$ cat src/rtl/arrow_board_ctrl.sv
// Arrow board sequencing controller: phase timebase, frame-deferred
// configuration, lamp-test and blanking controls for the lamp decoder.
module arrow_board_ctrl #(
    parameter int PRESCALE = 1000,
    parameter int LT_STEPS = 4
) (
    input  logic       clk,
    input  logic       rst_n,
    input  logic       hold,
    input  logic [7:0] step_div,
    input  logic       cfg_valid,
    output logic       cfg_ready,
    input  logic [7:0] cfg_data,
    output logic [1:0] phase,
    output logic [3:0] pattern,
    output logic       flashing,
    output logic       sequential,
    output logic       lt,
    output logic       bi,
    output logic       frame_start
);

    localparam int PW =
        (PRESCALE > 1) ? $clog2(PRESCALE) : 1;
    localparam logic [PW-1:0] PMAX =
        PW'(PRESCALE - 1);
    localparam logic [3:0] LTN = 4'(LT_STEPS);

    typedef struct packed {
        logic       blank;
        logic       seq;
        logic       flash;
        logic [3:0] pat;
    } cfg_t;

    logic [PW-1:0] pcnt;
    logic [7:0]    scnt;
    logic [3:0]    ltcnt;
    logic          pending;
    logic          configured;
    cfg_t          pend;

    logic tick;
    logic step;
    logic boundary;
    logic accept;
    logic first;
    logic lt_req;

    assign cfg_ready = ~pending;
    assign accept    = cfg_valid & cfg_ready;
    assign first     = accept & ~configured;
    assign lt_req    = accept & cfg_data[6];
    assign tick      = ~hold & (pcnt == PMAX);
    assign step      = tick & (scnt >= step_div);
    assign boundary  = step & (phase == 2'd3);

    // First configuration restarts the timebase so the
    // animation starts cleanly from phase 0.
    always_ff @(posedge clk or negedge rst_n) begin
        if (!rst_n) begin
            pcnt        <= '0;
            scnt        <= '0;
            phase       <= '0;
            frame_start <= 1'b0;
        end else if (first) begin
            pcnt        <= '0;
            scnt        <= '0;
            phase       <= '0;
            frame_start <= 1'b0;
        end else begin
            frame_start <= boundary;
            if (!hold) begin
                if (tick) pcnt <= '0;
                else      pcnt <= pcnt + PW'(1);
            end
            if (tick) begin
                if (step) scnt <= '0;
                else      scnt <= scnt + 8'd1;
            end
            if (step) phase <= phase + 2'd1;
        end
    end

    always_ff @(posedge clk or negedge rst_n) begin
        if (!rst_n) begin
            pattern    <= '0;
            flashing   <= 1'b0;
            sequential <= 1'b0;
            bi         <= 1'b0;
            pending    <= 1'b0;
            pend       <= '0;
            configured <= 1'b0;
        end else if (first) begin
            pattern    <= cfg_data[3:0];
            flashing   <= cfg_data[4];
            sequential <= cfg_data[5];
            bi         <= ~cfg_data[7];
            configured <= 1'b1;
        end else if (boundary && pending) begin
            pattern    <= pend.pat;
            flashing   <= pend.flash;
            sequential <= pend.seq;
            bi         <= ~pend.blank;
            pending    <= 1'b0;
        end else if (accept) begin
            pend.pat   <= cfg_data[3:0];
            pend.flash <= cfg_data[4];
            pend.seq   <= cfg_data[5];
            pend.blank <= cfg_data[7];
            pending    <= 1'b1;
        end
    end

    // A fresh request reloads even when a step lands on the same edge.
    always_ff @(posedge clk or negedge rst_n) begin
        if (!rst_n) begin
            lt    <= 1'b1;
            ltcnt <= '0;
        end else if (lt_req) begin
            lt    <= 1'b0;
            ltcnt <= LTN;
        end else if (step && ltcnt != 4'd0) begin
            ltcnt <= ltcnt - 4'd1;
            if (ltcnt == 4'd1) lt <= 1'b1;
        end
    end

endmodule

$ cat config.mk
export PLATFORM = asap7
export DESIGN_NAME = arrow_board_ctrl
export DESIGN_NICKNAME = d
export VERILOG_FILES = /design/src/rtl/arrow_board_ctrl.sv
export SDC_FILE = /design/constraint.sdc
export NUM_CORES = 1
export LEC_CHECK = 0
export BUFFER_PORTS_ARGS = -buffer_cell BUFx3_ASAP7_75t_R
export CORE_AREA = 1 1 9.1 9.3
export CORNER = BC
export DETAILED_ROUTE_END_ITERATION = 8
export DIE_AREA = 0 0 10.1 10.3
export PLACE_DENSITY = 0.77
export REMOVE_ABC_BUFFERS = 1
export SLEW_MARGIN = 15
export SYNTH_ARGS = -nofsm -noshare
export SYNTH_HDL_FRONTEND = slang
export SYNTH_SLANG_ARGS = --single-unit
$ cat constraint.sdc
# times in ps, capacitances in fF
create_clock -name clk -period 255 [get_ports clk]
set_input_delay 51 -clock clk [delete_from_list [all_inputs] [get_ports clk]]
set_output_delay 51 -clock clk [all_outputs]
set_load 2 [all_outputs]
$ cat asap7_excerpts/config.mk
# Some lines of asap7/config.mk
# The design's config.mk overrides what is set with ?=.
export DONT_USE_CELLS          = *x1p*_ASAP7* *xp*_ASAP7*
export DONT_USE_CELLS          += SDF* ICG*
export IO_PLACER_H             ?= M4
export IO_PLACER_V             ?= M5
export PLACE_DENSITY ?= 0.60
export MIN_ROUTING_LAYER       ?= M2
export MIN_CLK_ROUTING_LAYER   ?= M4
export MAX_ROUTING_LAYER       ?= M7
$ cat asap7_excerpts/tech.lef
# Some lines of asap7/lef/asap7_tech_1x_201209.lef
LAYER M2
  TYPE ROUTING ;
  DIRECTION HORIZONTAL ;
  WIDTH 0.018 ;
  PITCH 0.045 0.036 ;
END M2
LAYER M3
  TYPE ROUTING ;
  DIRECTION VERTICAL ;
  PITCH 0.036 ;
  WIDTH 0.018 ;
END M3
LAYER M4
  TYPE ROUTING ;
  DIRECTION HORIZONTAL ;
  PITCH 0.048 ;
  WIDTH 0.024 ;
END M4
LAYER M5
  TYPE ROUTING ;
  DIRECTION VERTICAL ;
  PITCH 0.048 ;
  WIDTH 0.024 ;
END M5
LAYER M6
  TYPE ROUTING ;
  DIRECTION HORIZONTAL ;
  PITCH 0.064 ;
  WIDTH 0.032 ;
END M6
LAYER M7
  TYPE ROUTING ;
  DIRECTION VERTICAL ;
  PITCH 0.064 ;
  WIDTH 0.032 ;
  TYPE ROUTING ;
  DIRECTION VERTICAL ;
END M7
# Some lines of asap7/lef/asap7sc7p5t_28_R_1x_220121a.lef
SITE asap7sc7p5t
  CLASS CORE ;
  SIZE 0.054 BY 0.270 ;
END asap7sc7p5t
$ cat asap7_excerpts/setRC.tcl
# Some lines of asap7/setRC.tcl
# kohm/um and fF/um, for estimates until the routed wires are extracted.
set_layer_rc -layer M2 -resistance 4.62311E-02 -capacitance 1.84542E-01
set_layer_rc -layer M3 -resistance 3.63251E-02 -capacitance 1.53955E-01
set_layer_rc -layer M4 -resistance 2.03083E-02 -capacitance 1.89434E-01
set_layer_rc -layer M5 -resistance 1.93005E-02 -capacitance 1.71593E-01
set_layer_rc -layer M6 -resistance 1.18619E-02 -capacitance 1.76146E-01
set_layer_rc -layer M7 -resistance 1.25311E-02 -capacitance 1.47030E-01
set_wire_rc -signal -resistance 3.23151E-02 -capacitance 1.73323E-01
set_wire_rc -clock -resistance 5.13971E-02 -capacitance 1.44549E-01
$ cat asap7_excerpts/cells.lib
/* Excerpt of the cell library that the flow read, with its values unchanged. It holds, for a
   selection of cell families, the type with the most instances after synthesis of the first run. It
   also covers part of the worst setup path after layout of the first run. Some of that path's arcs
   have their delay table, with only the index points near the path's slews and loads. Units and
   nominal conditions, the same in each file, are given once. Everything else is left out. */
/* asap7/lib/NLDM/asap7sc7p5t_AO_RVT_FF_nldm_211120.lib.gz */
library (asap7sc7p5t_AO_RVT_FF_nldm_211120) {
  delay_model : table_lookup;
  capacitive_load_unit (1,ff);
  leakage_power_unit : "1pW";
  time_unit : "1ps";
  voltage_unit : "1V";
  nom_temperature : 0;
  nom_voltage : 0.77;
  operating_conditions (PVT_0P77V_0C) {
    process : 1;
    temperature : 0;
    voltage : 0.77;
  }
  lu_table_template (delay_template_7x7_x1) {
    variable_1 : input_net_transition;
    variable_2 : total_output_net_capacitance;
  }
  cell (AO21x1_ASAP7_75t_R) {
    area : 0.08748;
    leakage_power () {
      value : 82.0151;
    }
    pin (Y) {
      direction : output;
      function : "(A1 * A2) + (B)";
      max_capacitance : 46.08;
    }
    pin (A1) {
      direction : input;
      capacitance : 0.620008;
      rise_capacitance : 0.620008;
      fall_capacitance : 0.611597;
    }
    pin (A2) {
      direction : input;
      capacitance : 0.634173;
      rise_capacitance : 0.634173;
      fall_capacitance : 0.634001;
    }
    pin (B) {
      direction : input;
      capacitance : 0.634463;
      rise_capacitance : 0.626818;
      fall_capacitance : 0.634463;
    }
  }
  cell (AO21x2_ASAP7_75t_R) {
    area : 0.10206;
    pin (Y) {
      direction : output;
      function : "(A1 * A2) + (B)";
      max_capacitance : 92.16;
      timing () {
        related_pin : "A2";
        timing_sense : positive_unate;
        timing_type : combinational;
        cell_fall (delay_template_7x7_x1) {
          index_1 ("20, 40");
          index_2 ("1.44, 2.88, 5.76");
          values ( \
            "21.1075, 23.5467, 27.6445", \
            "25.8621, 28.4088, 32.6052" \
          );
        }
      }
    }
    pin (A1) {
      direction : input;
      capacitance : 0.619635;
      rise_capacitance : 0.619635;
      fall_capacitance : 0.612907;
    }
    pin (A2) {
      direction : input;
      capacitance : 0.635558;
      rise_capacitance : 0.635482;
      fall_capacitance : 0.635558;
    }
    pin (B) {
      direction : input;
      capacitance : 0.635811;
      rise_capacitance : 0.628616;
      fall_capacitance : 0.635811;
    }
  }
}
/* asap7/lib/NLDM/asap7sc7p5t_INVBUF_RVT_FF_nldm_220122.lib.gz */
library (asap7sc7p5t_INVBUF_RVT_FF_nldm_211120) {
  cell (INVx1_ASAP7_75t_R) {
    area : 0.04374;
    leakage_power () {
      value : 32.6162;
    }
    pin (Y) {
      direction : output;
      function : "!A";
      max_capacitance : 46.08;
    }
    pin (A) {
      direction : input;
      capacitance : 0.683716;
      rise_capacitance : 0.683678;
      fall_capacitance : 0.683716;
    }
  }
}
/* asap7/lib/NLDM/asap7sc7p5t_SIMPLE_RVT_FF_nldm_211120.lib.gz */
library (asap7sc7p5t_SIMPLE_RVT_FF_nldm_250407) {
  lu_table_template (delay_template_7x7) {
    variable_1 : input_net_transition;
    variable_2 : total_output_net_capacitance;
  }
  cell (AND3x1_ASAP7_75t_R) {
    area : 0.08748;
    cell_leakage_power : 64.4823;
    leakage_power () {
      value : 64.4823;
    }
    pin (Y) {
      direction : output;
      function : "(A * B * C)";
      max_capacitance : 46.08;
    }
    pin (A) {
      direction : input;
      capacitance : 0.653322;
      rise_capacitance : 0.652422;
      fall_capacitance : 0.653322;
    }
    pin (B) {
      direction : input;
      capacitance : 0.612447;
      rise_capacitance : 0.612447;
      fall_capacitance : 0.601276;
    }
    pin (C) {
      direction : input;
      capacitance : 0.645417;
      rise_capacitance : 0.645417;
      fall_capacitance : 0.633478;
    }
  }
  cell (AND3x2_ASAP7_75t_R) {
    area : 0.10206;
    pin (Y) {
      direction : output;
      function : "(A * B * C)";
      max_capacitance : 92.16;
      timing () {
        related_pin : "C";
        timing_sense : positive_unate;
        timing_type : combinational;
        cell_rise (delay_template_7x7) {
          index_1 ("5, 10");
          index_2 ("1.44, 2.88");
          values ( \
            "20.8595, 23.7911", \
            "21.5565, 24.4839" \
          );
        }
      }
    }
    pin (A) {
      direction : input;
      capacitance : 0.654126;
      rise_capacitance : 0.653265;
      fall_capacitance : 0.654126;
    }
    pin (B) {
      direction : input;
      capacitance : 0.612335;
      rise_capacitance : 0.612335;
      fall_capacitance : 0.60135;
    }
    pin (C) {
      direction : input;
      capacitance : 0.645518;
      rise_capacitance : 0.645518;
      fall_capacitance : 0.633676;
    }
  }
  cell (OR3x1_ASAP7_75t_R) {
    area : 0.08748;
    cell_leakage_power : 72.8067;
    leakage_power () {
      value : 72.8067;
    }
    pin (Y) {
      direction : output;
      function : "(A) + (B) + (C)";
      max_capacitance : 46.08;
    }
    pin (A) {
      direction : input;
      capacitance : 0.653695;
      rise_capacitance : 0.653695;
      fall_capacitance : 0.652467;
    }
    pin (B) {
      direction : input;
      capacitance : 0.613187;
      rise_capacitance : 0.60146;
      fall_capacitance : 0.613187;
    }
    pin (C) {
      direction : input;
      capacitance : 0.646268;
      rise_capacitance : 0.633163;
      fall_capacitance : 0.646268;
    }
  }
  cell (OR4x1_ASAP7_75t_R) {
    area : 0.10206;
    pin (Y) {
      direction : output;
      function : "(A) + (B) + (C) + (D)";
      max_capacitance : 46.08;
      timing () {
        related_pin : "B";
        timing_sense : positive_unate;
        timing_type : combinational;
        cell_fall (delay_template_7x7) {
          index_1 ("10, 20, 40");
          index_2 ("0.72, 1.44, 2.88");
          values ( \
            "24.6858, 27.5613, 32.2623", \
            "26.8262, 29.6945, 34.3977", \
            "30.6761, 33.656, 38.4304" \
          );
        }
      }
    }
    pin (A) {
      direction : input;
      capacitance : 0.65693;
      rise_capacitance : 0.65693;
      fall_capacitance : 0.65538;
    }
    pin (B) {
      direction : input;
      capacitance : 0.613645;
      rise_capacitance : 0.602144;
      fall_capacitance : 0.613645;
    }
    pin (C) {
      direction : input;
      capacitance : 0.612334;
      rise_capacitance : 0.599666;
      fall_capacitance : 0.612334;
    }
    pin (D) {
      direction : input;
      capacitance : 0.630443;
      rise_capacitance : 0.61667;
      fall_capacitance : 0.630443;
    }
  }
  cell (XOR2x2_ASAP7_75t_R) {
    area : 0.16038;
    pin (Y) {
      direction : output;
      function : "(A * !B) + (!A * B)";
      max_capacitance : 92.16;
      timing () {
        related_pin : "B";
        timing_sense : non_unate;
        timing_type : combinational;
        cell_rise (delay_template_7x7) {
          index_1 ("5, 10, 20, 40");
          index_2 ("1.44, 2.88");
          values ( \
            "23.7563, 26.3745", \
            "25.3921, 28.0178", \
            "28.3523, 30.9757", \
            "32.7811, 35.3928" \
          );
        }
      }
    }
    pin (A) {
      direction : input;
      capacitance : 0.995826;
      rise_capacitance : 0.918719;
      fall_capacitance : 0.995826;
    }
    pin (B) {
      direction : input;
      capacitance : 1.08174;
      rise_capacitance : 1.08174;
      fall_capacitance : 1.0752;
    }
  }
}
/* asap7/lib/NLDM/asap7sc7p5t_SEQ_RVT_FF_nldm_220123.lib */
library (asap7sc7p5t_SEQ_RVT_FF_nldm_220123) {
  lu_table_template (delay_template_7x7) {
    variable_1 : input_net_transition;
    variable_2 : total_output_net_capacitance;
  }
  cell (DFFASRHQNx1_ASAP7_75t_R) {
    area : 0.37908;
    leakage_power () {
      value : 190.671;
    }
    pin (QN) {
      direction : output;
      function : "IQN";
      max_capacitance : 46.08;
      timing () {
        related_pin : "CLK";
        timing_sense : non_unate;
        timing_type : rising_edge;
        cell_fall (delay_template_7x7) {
          index_1 ("10, 20, 40");
          index_2 ("1.44, 2.88, 5.76");
          values ( \
            "41.9779, 48.2945, 57.9249", \
            "44.7739, 51.0991, 60.73", \
            "48.9207, 55.2367, 64.8754" \
          );
        }
      }
    }
    pin (CLK) {
      direction : input;
      capacitance : 0.503152;
      rise_capacitance : 0.503152;
      fall_capacitance : 0.502958;
    }
    pin (D) {
      direction : input;
      capacitance : 0.623429;
      rise_capacitance : 0.623429;
      fall_capacitance : 0.620511;
    }
    pin (RESETN) {
      direction : input;
      capacitance : 0.802909;
      rise_capacitance : 0.802909;
      fall_capacitance : 0.800303;
    }
    pin (SETN) {
      direction : input;
      capacitance : 1.16446;
      rise_capacitance : 1.16211;
      fall_capacitance : 1.16446;
    }
    ff (IQN,IQNN) {
      clear : "!SETN";
      clocked_on : "CLK";
      next_state : "!D";
      preset : "!RESETN";
    }
  }
}
Use of the excerpt's cells after synthesis of the first run

Instances and area:

| cell type                     | number | area of all instances (µm²) |
|---|---|---|
| DFFASRHQNx1                   | 42     | 15.921 |
| INVx1                         | 22     | 0.962 |
| OR3x1                         | 17     | 1.487 |
| AND3x1                        | 14     | 1.225 |
| AO21x1                        | 11     | 0.962 |
| OR4x1                         | 10     | 1.021 |
| XOR2x2                        | 9      | 1.443 |
| AND3x2                        | 1      | 0.102 |
| AO21x2                        | 1      | 0.102 |
| types not in the excerpt (25) | 95     | 10.600 |
| all cells                     | 222    | 33.826 |

Worst setup path after layout of the first run, arc by arc

Loads are pin plus wire capacitance. Wire resistance can move a delay away from a plain table lookup.

Kind: flip-flop to flip-flop
Launch clock arrival: 41.0 ps

Arcs:

| cell type   | timing arc | edge in and out | input wire delay (ps) | input transition (ps) | load capacitance (fF) | cell delay (ps) | output arrival (ps) |
|---|---|---|---|---|---|---|---|
| DFFASRHQNx1 | CLK->QN    | rise->fall      | 0.0                   | 31.1                  | 3.40                  | 55.0            | 96.0 |
| OR4x1       | B->Y       | fall->fall      | 0.3                   | 30.2                  | 2.42                  | 34.8            | 131.0 |
| OR5x1       | D->Y       | fall->fall      | 0.3                   | 19.4                  | 2.88                  | 41.7            | 173.0 |
| AO21x2      | A2->Y      | fall->fall      | 0.4                   | 23.3                  | 1.64                  | 22.2            | 195.5 |
| OR3x2       | C->Y       | fall->fall      | 0.1                   | 9.6                   | 3.00                  | 28.3            | 224.0 |
| XOR2x2      | B->Y       | fall->rise      | 0.2                   | 14.9                  | 0.74                  | 25.5            | 249.7 |
| AND3x2      | C->Y       | rise->rise      | 0.1                   | 7.2                   | 0.67                  | 19.6            | 269.3 |

Arrival: 269.4 ps
Data required time: 283.5 ps
Slack: 14.1 ps

==> results of run 1 <==
worst max-delay path, stage by stage (launching register included):
cell	delay [ps]
DFFASRHQNx1_ASAP7_75t_R	55
OR4x1_ASAP7_75t_R	35
OR5x1_ASAP7_75t_R	42
AO21x2_ASAP7_75t_R	22
OR3x2_ASAP7_75t_R	28
XOR2x2_ASAP7_75t_R	26
AND3x2_ASAP7_75t_R	20
cell usage after synthesis:
master	n
AND3x2_ASAP7_75t_R	1
OA22x2_ASAP7_75t_R	2
TIEHIx1_ASAP7_75t_R	1
OR2x2_ASAP7_75t_R	6
OR5x1_ASAP7_75t_R	5
OR3x1_ASAP7_75t_R	17
OR3x2_ASAP7_75t_R	1
AO211x2_ASAP7_75t_R	2
AND4x2_ASAP7_75t_R	1
AND4x1_ASAP7_75t_R	3
NAND3x1_ASAP7_75t_R	7
AND3x1_ASAP7_75t_R	14
OR4x1_ASAP7_75t_R	10
AO31x2_ASAP7_75t_R	1
AND2x2_ASAP7_75t_R	8
OAI21x1_ASAP7_75t_R	7
INVx1_ASAP7_75t_R	22
XOR2x2_ASAP7_75t_R	9
AOI21x1_ASAP7_75t_R	2
NAND2x1_ASAP7_75t_R	8
AO21x2_ASAP7_75t_R	1
DFFASRHQNx1_ASAP7_75t_R	42
NOR2x1_ASAP7_75t_R	11
AO21x1_ASAP7_75t_R	11
BUFx6f_ASAP7_75t_R	2
AND5x1_ASAP7_75t_R	1
OA21x2_ASAP7_75t_R	4
XNOR2x2_ASAP7_75t_R	3
AO22x1_ASAP7_75t_R	1
BUFx2_ASAP7_75t_R	6
OAI22x1_ASAP7_75t_R	1
BUFx3_ASAP7_75t_R	1
MAJx2_ASAP7_75t_R	1
OA211x2_ASAP7_75t_R	10
how the worst max path moves through the flow:
| stage | to | cells past startpoint | start |
|---|---|---|---|
| finish | scnt[3] | 6 | pcnt[1] |
| global route | scnt[3] | 6 | pcnt[1] |
| CTS | scnt[3] | 6 | pcnt[1] |
| detailed placement | scnt[3] | 7 | hold |
| global placement | scnt[3] | 7 | hold |
| floorplan | scnt[7] | 5 | pending |
state kept, by name, summed over array words and instances, names as in the netlist:
name         count
frame_start      1
pattern          4
pending          1
sequential       1
scnt             8
bi               1
configured       1
flashing         1
pend             7
phase            2
pcnt            10
ltcnt            4
lt               1
placed cells by master, fill, tap and decap left out, drive strengths merged, types with 9 or more instances in the layout:
cell type,count
AO21,12
OR4,10
TIEHI,42
XOR2,9
BUF,47
AND3,15
OA211,10
NOR2,11
DFFASRHQN,42
INV,24
OR3,18
metal layers:
metal / vias to the layer above / part of all wire, % / GRT usage (%)
M2: 1279 / 38 / 16.30
M6: 0 / 0 / 0
M1: 897 / - / -
M4: 16 / 9.1 / 2.389
M5: 0 / 2.4 / 1.867
M3: 123 / 50 / 13.69
M7: - / 0 / 0
cell families after synthesis:
| family | count (synthesis) |
|---|---|
| flops | 42 |
| buf+inv | 31 |
| fa+ha+maj | 1 |
| xor+xnor | 12 |
| simple gates | 93 |
| compound gates | 42 |
| other cells | 1 |
layout make-up:
type | count | area share (%)
clock buffer | 6 | 1.459
clock inverter | 2 | 0.4625
inverter | 22 | 2.348
multi-input combinational | 148 | 39.24
sequential | 42 | 38.85
tap | 60 | 4.269
tie | 42 | 4.482
timing repair buffer | 41 | 8.894
power by group through the flow:
stage          logic [uW]  clock network (uW)  registers (uW)
2_1_floorplan         146                   0             327
3_3_place_gp          203                   0             323
3_5_place_dp          205                   0             325
4_1_cts               206                 152             318
5_1_grt               216                 158             322
6_report              206                 151             318
metrics by stage:
step	cell area, sq um	cells	total power [uW]	util, %	setup WS [ps]
after global placement	40.20	355	526.5	61.68	10.65
after CTS	40.98	363	676.6	62.89	15.33
after global routing	40.98	363	695.8	62.89	9.319
after detailed placement	40.20	355	529.9	61.68	9.667
after floorplan	34.80	254	473.1	-	-18.81
final	40.98	363	675.0	62.89	14.13
==> results.toml, run 1 <==
[logic_synthesis]
postSynthAreaPerCell_sq_um = 0.1524
synth_sequential_area_ratio_pct = 47.07
flip_flop_and_latch_count_after_synthesis = 42
synth-warning-count = 1
netlist.area_leader.share_pct = 47.07
ys_types = 34
post_synth_fa_ha_maj_area_fraction_pct = 0.3879
synth_xor_xnor_area_share_pct = 5.690
synth_compound_gate_area_share_pct = 14.66
netlist_top_cells_area = "DFFASRHQNx1_ASAP7_75t_R 47%, OR3x1_ASAP7_75t_R 4.4%, XOR2x2_ASAP7_75t_R 4.3%"
post-synth-top-area-cell = "DFFASRHQNx1_ASAP7_75t_R"
syn-cell-area_sq_um = 33.83
yosys.area_share.simple_pct = 26.81
synthCells = 222
main_combinational_cell_family_by_area_after_synthesis = "simple AND/OR/NAND/NOR gates"

[hold_path]
worst_hold_path_type = "in -> reg"
min_delay_path_depth = 2
hold_path_end = "pend[4]"
min-delay-start = "cfg_data[4]"

[floorplan]
floorplan.die.width_microns = 10.10
dieArea_sq_um = 104.0
core_sq_um = 65.17
io_pins = 32
placementRows = 30
die_height_microns = 10.30
initial_utilization_pct = 51.90

[sta]
worst_clock_skew_ps = 4.306
worst_slew_margin_pct = 69.09
period_needed_ps = 240.9
final.setup.tns_ps = 0
maxSlewViolCount = 0
tightest_slew_ps = 98.92
layout_worst_path_cycle_share_pct = 94.46
finalSetupViolations = 0
maxClockFrequency_mhz = 4152
worst_hold_slack_ps = 17.46
hold_fails_final_rpt = 0
grt_setup_unrepaired = "no"

[global_routing]
groute.usage.overall_pct = 6.988
grt_pass1_wl_microns = 955
vias_in_the_first_global_route = 2188
grt_max_degree = 43
global_route_overflow = 0

[setup_path]
critPathRequiredTime_ps = 284
rr_worst_depth = 6
start_kind = "flop"
cp_data_arrival_time_ps = 269
rrSetupSlack_ps = 14
worstReg2RegStart = "pcnt[1]"
critPathCaptureType = "flop"
timing.critical_path.fanout_max = 4
critical_path_class = "reg -> reg"
rr_endpoint = "scnt[3]"

[detailed_routing]
m2_length_microns = 217
post_drt_via_cell_ratio = 6.377
route.antenna.remaining_nets = 0
route.vias.total = 2315
total_wirelength_microns = 573
first_pass_iters = 3
dr_wl_m3_microns = 288
m4_wirelength_microns = 52
detail_route.drc_violations = 0
routed_wire_length_per_instance_microns = 1.579
detailedRoute.firstIterationViolations = 51

[outcome]
run_status = "finished clean"

[pwr]
worst_case_vdd_ir_drop_v = 0.004878
share_clk_of_total_power_pct = 22.3
power_report.internal_total_uw = 443.1
power_density_nw_per_um2 = 16470
power_frac_seq_pct = 47.2
power.switching_uw = 231.9
sw_frac_of_total_pct = 34.35
leakage_uw = 0.02105
comb_power_share_pct = 30.5

[cells_and_area]
flow.area_growth_from_synthesis_pct = 21.16
finalNetCount = 322
sequential_cell_area_sq_um = 15.92
fill_cells = 356
diodes = 0
post_route_cells_drive_above_1_share_pct = 32.67
multi_input_combinational_cell_area_sq_um = 16.08

[place]
detailedPlacementHpwl_microns = 425.6
routabilityCongestion = 0.5359
port_buffers = 31

[clocking]
post-cts-setup-buffer-count = 0
clk_path_buf_depth = 2
numCtsBuffers = 5
clk_pin_slew_worst_paths_ps = 33
cts_resized = 0
cts_root_buf = "BUFx2_ASAP7_75t_R"
cts_sinks = 42
cts_tree = "done"
number_of_buffers_inserted_by_hold_repair_at_cts = 0
clock_tree.htree_level_count = 2
worstSkewPairLatency_ps = 41

[run]
drv_cap = 0
No activity file was read; power rests on OpenSTA's default activity.
==> run 2, diff against run 1 <==
Settings changed: CORE_AREA 1 1 9.1 9.3 to 1 1 10.3 10.5, DIE_AREA 0 0 10.1 10.3 to 0 0 11.3 11.5, PLACE_DENSITY 0.77 to not set.
==> run 2 against run 1 <==
Die area grew 25%. Worst hold slack gained 2.2 ps. Non-clock buffer count grew 3. Largest cell class unchanged.
==> results.toml, run 2 (synthesized netlist as in run 1, its figures left out) <==
[detailed_routing]
route.vias.total = 2378
post_drt_via_cell_ratio = 6.358
detail_route.drc_violations = 0
m2_length_microns = 263
route.antenna.remaining_nets = 0
first_pass_iters = 3
detailedRoute.firstIterationViolations = 44
total_wirelength_microns = 615
dr_wl_m3_microns = 293
routed_wire_length_per_instance_microns = 1.644
m4_wirelength_microns = 41

[clocking]
clk_pin_slew_worst_paths_ps = 29
clock_tree.htree_level_count = 2
post-cts-setup-buffer-count = 0
clk_path_buf_depth = 2
numCtsBuffers = 5
worstSkewPairLatency_ps = 40
cts_sinks = 42
cts_root_buf = "BUFx2_ASAP7_75t_R"
cts_tree = "done"

[hold_path]
worst_hold_path_type = "in -> async"

[floorplan]
placementRows = 34
die_height_microns = 11.50
floorplan.die.width_microns = 11.30
core_sq_um = 84.77
initial_utilization_pct = 39.90
dieArea_sq_um = 130.0
io_pins = 32

[cells_and_area]
max_flop_register = "pcnt"
finish.instance_area_sq_um = 41.61
diodes = 0
most_common_cell_after_layout_fill_and_taps_aside = "BUFx3_ASAP7_75t_R"
largest_register_ffs = 10
finalNetCount = 325
post_route_cells_drive_above_1_share_pct = 33.66
finish.utilization_pct = 49.09
largestRegisters = "pcnt x10, scnt x8, pend x7"
layout.cells.most_common_list = "43 x BUFx3_ASAP7_75t_R, 42 x DFFASRHQNx1_ASAP7_75t_R, 42 x TIEHIx1_ASAP7_75t_R"
flow.area_growth_from_synthesis_pct = 23.02

[global_routing]
global_route_overflow = 0
groute.usage.overall_pct = 5.878
grt_max_degree = 43
vias_in_the_first_global_route = 2156
grt_pass1_wl_microns = 1003

[sta]
worst_clock_skew_ps = 3.505
tightest_slew_ps = 103.0
maxClockFrequency_mhz = 4005
layout_worst_path_cycle_share_pct = 97.91
worst_hold_slack_ps = 19.70
grt_setup_unrepaired = "no"
hold_fails_final_rpt = 0
period_needed_ps = 249.7
maxSlewViolCount = 0
worst_slew_margin_pct = 67.81
finalSetupViolations = 0
setup_slack_ps = 5.326

[pwr]
comb_power_share_pct = 30.7
sw_frac_of_total_pct = 32.66
share_clk_of_total_power_pct = 24.1
power_frac_seq_pct = 45.3
power_report.internal_total_uw = 468.6
power_density_nw_per_um2 = 16720
worst_case_vdd_ir_drop_v = 0.003227
power.switching_uw = 227.3
leakage_uw = 0.02148

[setup_path]
critPathRequiredTime_ps = 283
timing.critical_path.fanout_max = 8
cp_data_arrival_time_ps = 277
critical_path_class = "reg -> reg"
start_kind = "flop"
critPathCaptureType = "flop"

[run]
drv_cap = 0

[place]
port_buffers = 31
detailedPlacementHpwl_microns = 452.3
pre_cts_slack_ps = -4.549
placedInstanceArea_sq_um = 40.69
routabilityCongestion = 0.5129

[outcome]
run_status = "finished clean"
==> run 2: cell count changes in the layout (fill, tap and decap cells not counted), sizes merged <==
cell / delta
INV: -1
BUF: +4
==> run 2: final cells by class <==
type / instances / area, sq um
clock inverter: 1 / 0.07290
timing repair buffer: 44 / 3.907
inverter: 22 / 0.9623
fill: 446 / 43.16
clock buffer: 7 / 0.8311
tie: 42 / 1.837
tap: 68 / 1.983
multi-input combinational: 148 / 16.10
sequential: 42 / 15.92
==> run 2: stage by stage <==
| step | total power, uW | cells | setup TNS, ps |
|---|---|---|---|
| floorplan | 473.1 | 254 | -46.61 |
| global route | 718.8 | 374 | 0 |
| global placement | 532.2 | 366 | -2.160 |
| CTS | 699.4 | 374 | 0 |
| detailed placement | 533.9 | 366 | -6.040 |
| finish | 695.9 | 374 | 0 |
==> run 2: power by group through the flow <==
| stage | Sequential (uW) | Combinational (uW) | Clock, uW |
|---|---|---|---|
| after floorplan | 327 | 146 | 0 |
| after global placement | 321 | 211 | 0 |
| after detailed placement | 322 | 212 | 0 |
| after CTS | 315 | 213 | 171 |
| after global routing | 319 | 223 | 177 |
| final | 315 | 213 | 168 |
==> run 2: metal layers <==
metal	global-route usage (%)	part of all wire, %
M6	0	0
M2	14.15	43
M5	1.425	2.6
M3	11.19	48
M4	2.210	6.7
M7	0	0
==> run 2: path summary, 6_finish.rpt <==
check	from	endpoint	slack [ps]	cells after the start
max	pcnt[2]	scnt[3]	5	6
min	rst_n	pcnt[0]	20	1
max reg2reg	pcnt[2]	scnt[3]	5	6
min reg2reg	lt	lt	40	1
max in group asynchronous	rst_n	lt	188	1
min in group clk	cfg_data[7]	pend[6]	20	2
==> run 2: repair_timing <==
item                                    CTS  global route
endpoints found under the hold margin     0             0
endpoints found under the setup margin    0             1
resized for setup                         0             1
hold buffers                              0             0
==> run 2: worst max-delay path, cell delays in order (launching register included) <==
cell,delay [ps]
DFFASRHQNx1_ASAP7_75t_R,52
OR4x2_ASAP7_75t_R,44
OR5x1_ASAP7_75t_R,42
AO21x2_ASAP7_75t_R,22
OR3x2_ASAP7_75t_R,29
XOR2x2_ASAP7_75t_R,26
AND3x2_ASAP7_75t_R,20
==> run 3, diff against run 2 <==
==> constraint.sdc (replaced) <==
# times in ps, capacitances in fF
create_clock -name clk -period 322 [get_ports clk]
set_input_delay 96.6 -clock clk [delete_from_list [all_inputs] [get_ports clk]]
set_output_delay 96.6 -clock clk [all_outputs]
set_load 2 [all_outputs]
==> run 3 against run 2 <==
Register-to-register slack gained 67 ps. Sequential share of layout area grew 0.95 points. Worst hold slack gained 21 ps. Non-clock buffer count shrank 8. Via count shrank 5.1%. Routed wire length shrank 3.1%. Total power shrank 28%. Highest routed layer unchanged. Combinational power shrank 32%.
==> results.toml, run 3 (synthesized netlist as in run 1, its figures left out) <==
[setup_path]
worst_path_largest_cell_delay_ps = 41
crit_buf_inv = 1
start_point_of_the_critical_path = "hold"
critical-path-slowest-cell = "OR5x1_ASAP7_75t_R"
critical_path_class = "in -> reg"
rr_worst_depth = 6
cp_data_arrival_time_ps = 286
path_delay_family = "simple AND/OR/NAND/NOR gates"
worstReg2RegStart = "pcnt[0]"
cp_num_cells = 7
timing.critical_path.fanout_max = 6
critPathCaptureType = "flop"
critPathRequiredTime_ps = 349
start_kind = "input port"
cell_chain_of_the_critical_path = "BUFx3 -> OR4x1 -> OR5x1 -> AO21x2 -> OR3x2 -> XOR2x2 -> AND3x2"

[detailed_routing]
route.antenna.remaining_nets = 0
routed_wire_length_per_instance_microns = 1.628
first_pass_iters = 4
total_wirelength_microns = 596
detailedRoute.firstIterationViolations = 45
post_drt_via_cell_ratio = 6.167
route.vias.total = 2257
detail_route.drc_violations = 0

[sta]
grt_setup_unrepaired = "no"
finalSetupViolations = 0
tightest_slew_ps = 97.50
worst_slew_margin_pct = 69.53
maxClockFrequency_mhz = 3873
worst_hold_slack_ps = 40.22
period_needed_ps = 258.2
layout_worst_path_cycle_share_pct = 80.18
maxSlewViolCount = 0
hold_fails_final_rpt = 0
final.setup.tns_ps = 0
worst_clock_skew_ps = 4.155

[floorplan]
core_sq_um = 84.77
initial_utilization_pct = 39.90
die_height_microns = 11.50
placementRows = 34
floorplan.die.width_microns = 11.30
io_pins = 32
dieArea_sq_um = 130.0

[place]
port_buffers = 31
detailedPlacementHpwl_microns = 441.9
routabilityCongestion = 0.5103

[pwr]
share_clk_of_total_power_pct = 19.7
power_density_nw_per_um2 = 12370
power.switching_uw = 180.0
power_report.internal_total_uw = 322.2
worst_case_vdd_ir_drop_v = 0.002843
power.total_uw = 502.2
leakage_uw = 0.02042
comb_power_share_pct = 28.8
sw_frac_of_total_pct = 35.83
power_frac_seq_pct = 51.5

[clocking]
cts_root_buf = "BUFx2_ASAP7_75t_R"
number_of_buffers_inserted_by_hold_repair_at_cts = 0
cts_tree = "done"
worstSkewPairLatency_ps = 41
cts_sinks = 42
clock_tree.htree_level_count = 2
numCtsBuffers = 5
clk_pin_slew_worst_paths_ps = 31
cts_resized = 0
clk_path_buf_depth = 2
post-cts-setup-buffer-count = 0

[cells_and_area]
largestRegisters = "pcnt x10, scnt x8, pend x7"
max_flop_register = "pcnt"
sequential_cell_area_sq_um = 15.92
finalNetCount = 317
diodes = 0
flow.area_growth_from_synthesis_pct = 20.04
finish.utilization_pct = 47.90
post_route_cells_drive_above_1_share_pct = 31.54
layout.cells.most_common_list = "42 x DFFASRHQNx1_ASAP7_75t_R, 42 x TIEHIx1_ASAP7_75t_R, 35 x BUFx3_ASAP7_75t_R"
multi_input_combinational_cell_area_sq_um = 16.08
fill_cells = 472
largest_register_ffs = 10

[global_routing]
global_route_overflow = 0
groute.usage.overall_pct = 5.736
vias_in_the_first_global_route = 2182
grt_pass1_wl_microns = 982
grt_max_degree = 43

[run]
drv_cap = 0

[hold_path]
worst_hold_path_type = "reg -> reg"
min-delay-start = "lt"
min_delay_path_depth = 1

[outcome]
run_status = "finished clean"
## run 3: final cells by class
| cell class | instances | area share, % |
|---|---|---|
| Multi-Input combinational cell | 148 | 39.60 |
| Sequential cell | 42 | 39.21 |
| Clock buffer | 5 | 0.8977 |
| Tap cell | 68 | 4.883 |
| Timing Repair Buffer | 36 | 7.899 |
| Inverter | 22 | 2.370 |
| Clock inverter | 3 | 0.6104 |
| Tie cell | 42 | 4.524 |
## run 3: path summary, 6_finish.rpt
kind                            endpoint  slack (ps)
worst max-delay path             scnt[3]          64
worst min-delay path                  lt          40
worst max register to register   scnt[3]          72
worst min register to register        lt          40
max in group asynchronous             lt         212
min in group asynchronous        pcnt[6]          64
## run 3: power groups by stage
stage / registers (uW) / clock network (uW) / logic [uW]
5_1_grt: 262 / 105 / 152
3_3_place_gp: 264 / 0 / 144
4_1_cts: 259 / 101 / 145
6_report: 259 / 98.7 / 145
2_1_floorplan: 259 / 0 / 116
3_5_place_dp: 263 / 0 / 145
## run 3: metal layers
metal / wire (microns) / up-vias / global-route usage, % / part of all wire [%]
M1: - / 887 / - / -
M2: 244 / 1265 / 12.98 / 41
M3: 292 / 89 / 11.61 / 49
M4: 42 / 16 / 1.958 / 7.0
M5: 16 / 0 / 1.551 / 2.7
M6: 0 / 0 / 0 / 0
M7: 0 / - / 0 / 0
## run 3: stage by stage
stage	instances	cell area, sq um	setup WS, ps
6_report	366	40.61	63.82
5_1_grt	366	40.61	62.45
4_1_cts	366	40.61	65.55
3_5_place_dp	358	39.99	22.46
3_3_place_gp	358	39.99	24.39
2_1_floorplan	254	34.80	16.90
## run 3: worst reg2reg max path, delay by kind of cell, from the launching register on
| family | cells | stage delay, ps |
|---|---|---|
| XOR/XNOR | 1 | 26 |
| AO/OA/AOI/OAI | 1 | 25 |
| flip-flops | 1 | 59 |
| AND/OR/NAND/NOR | 4 | 128 |
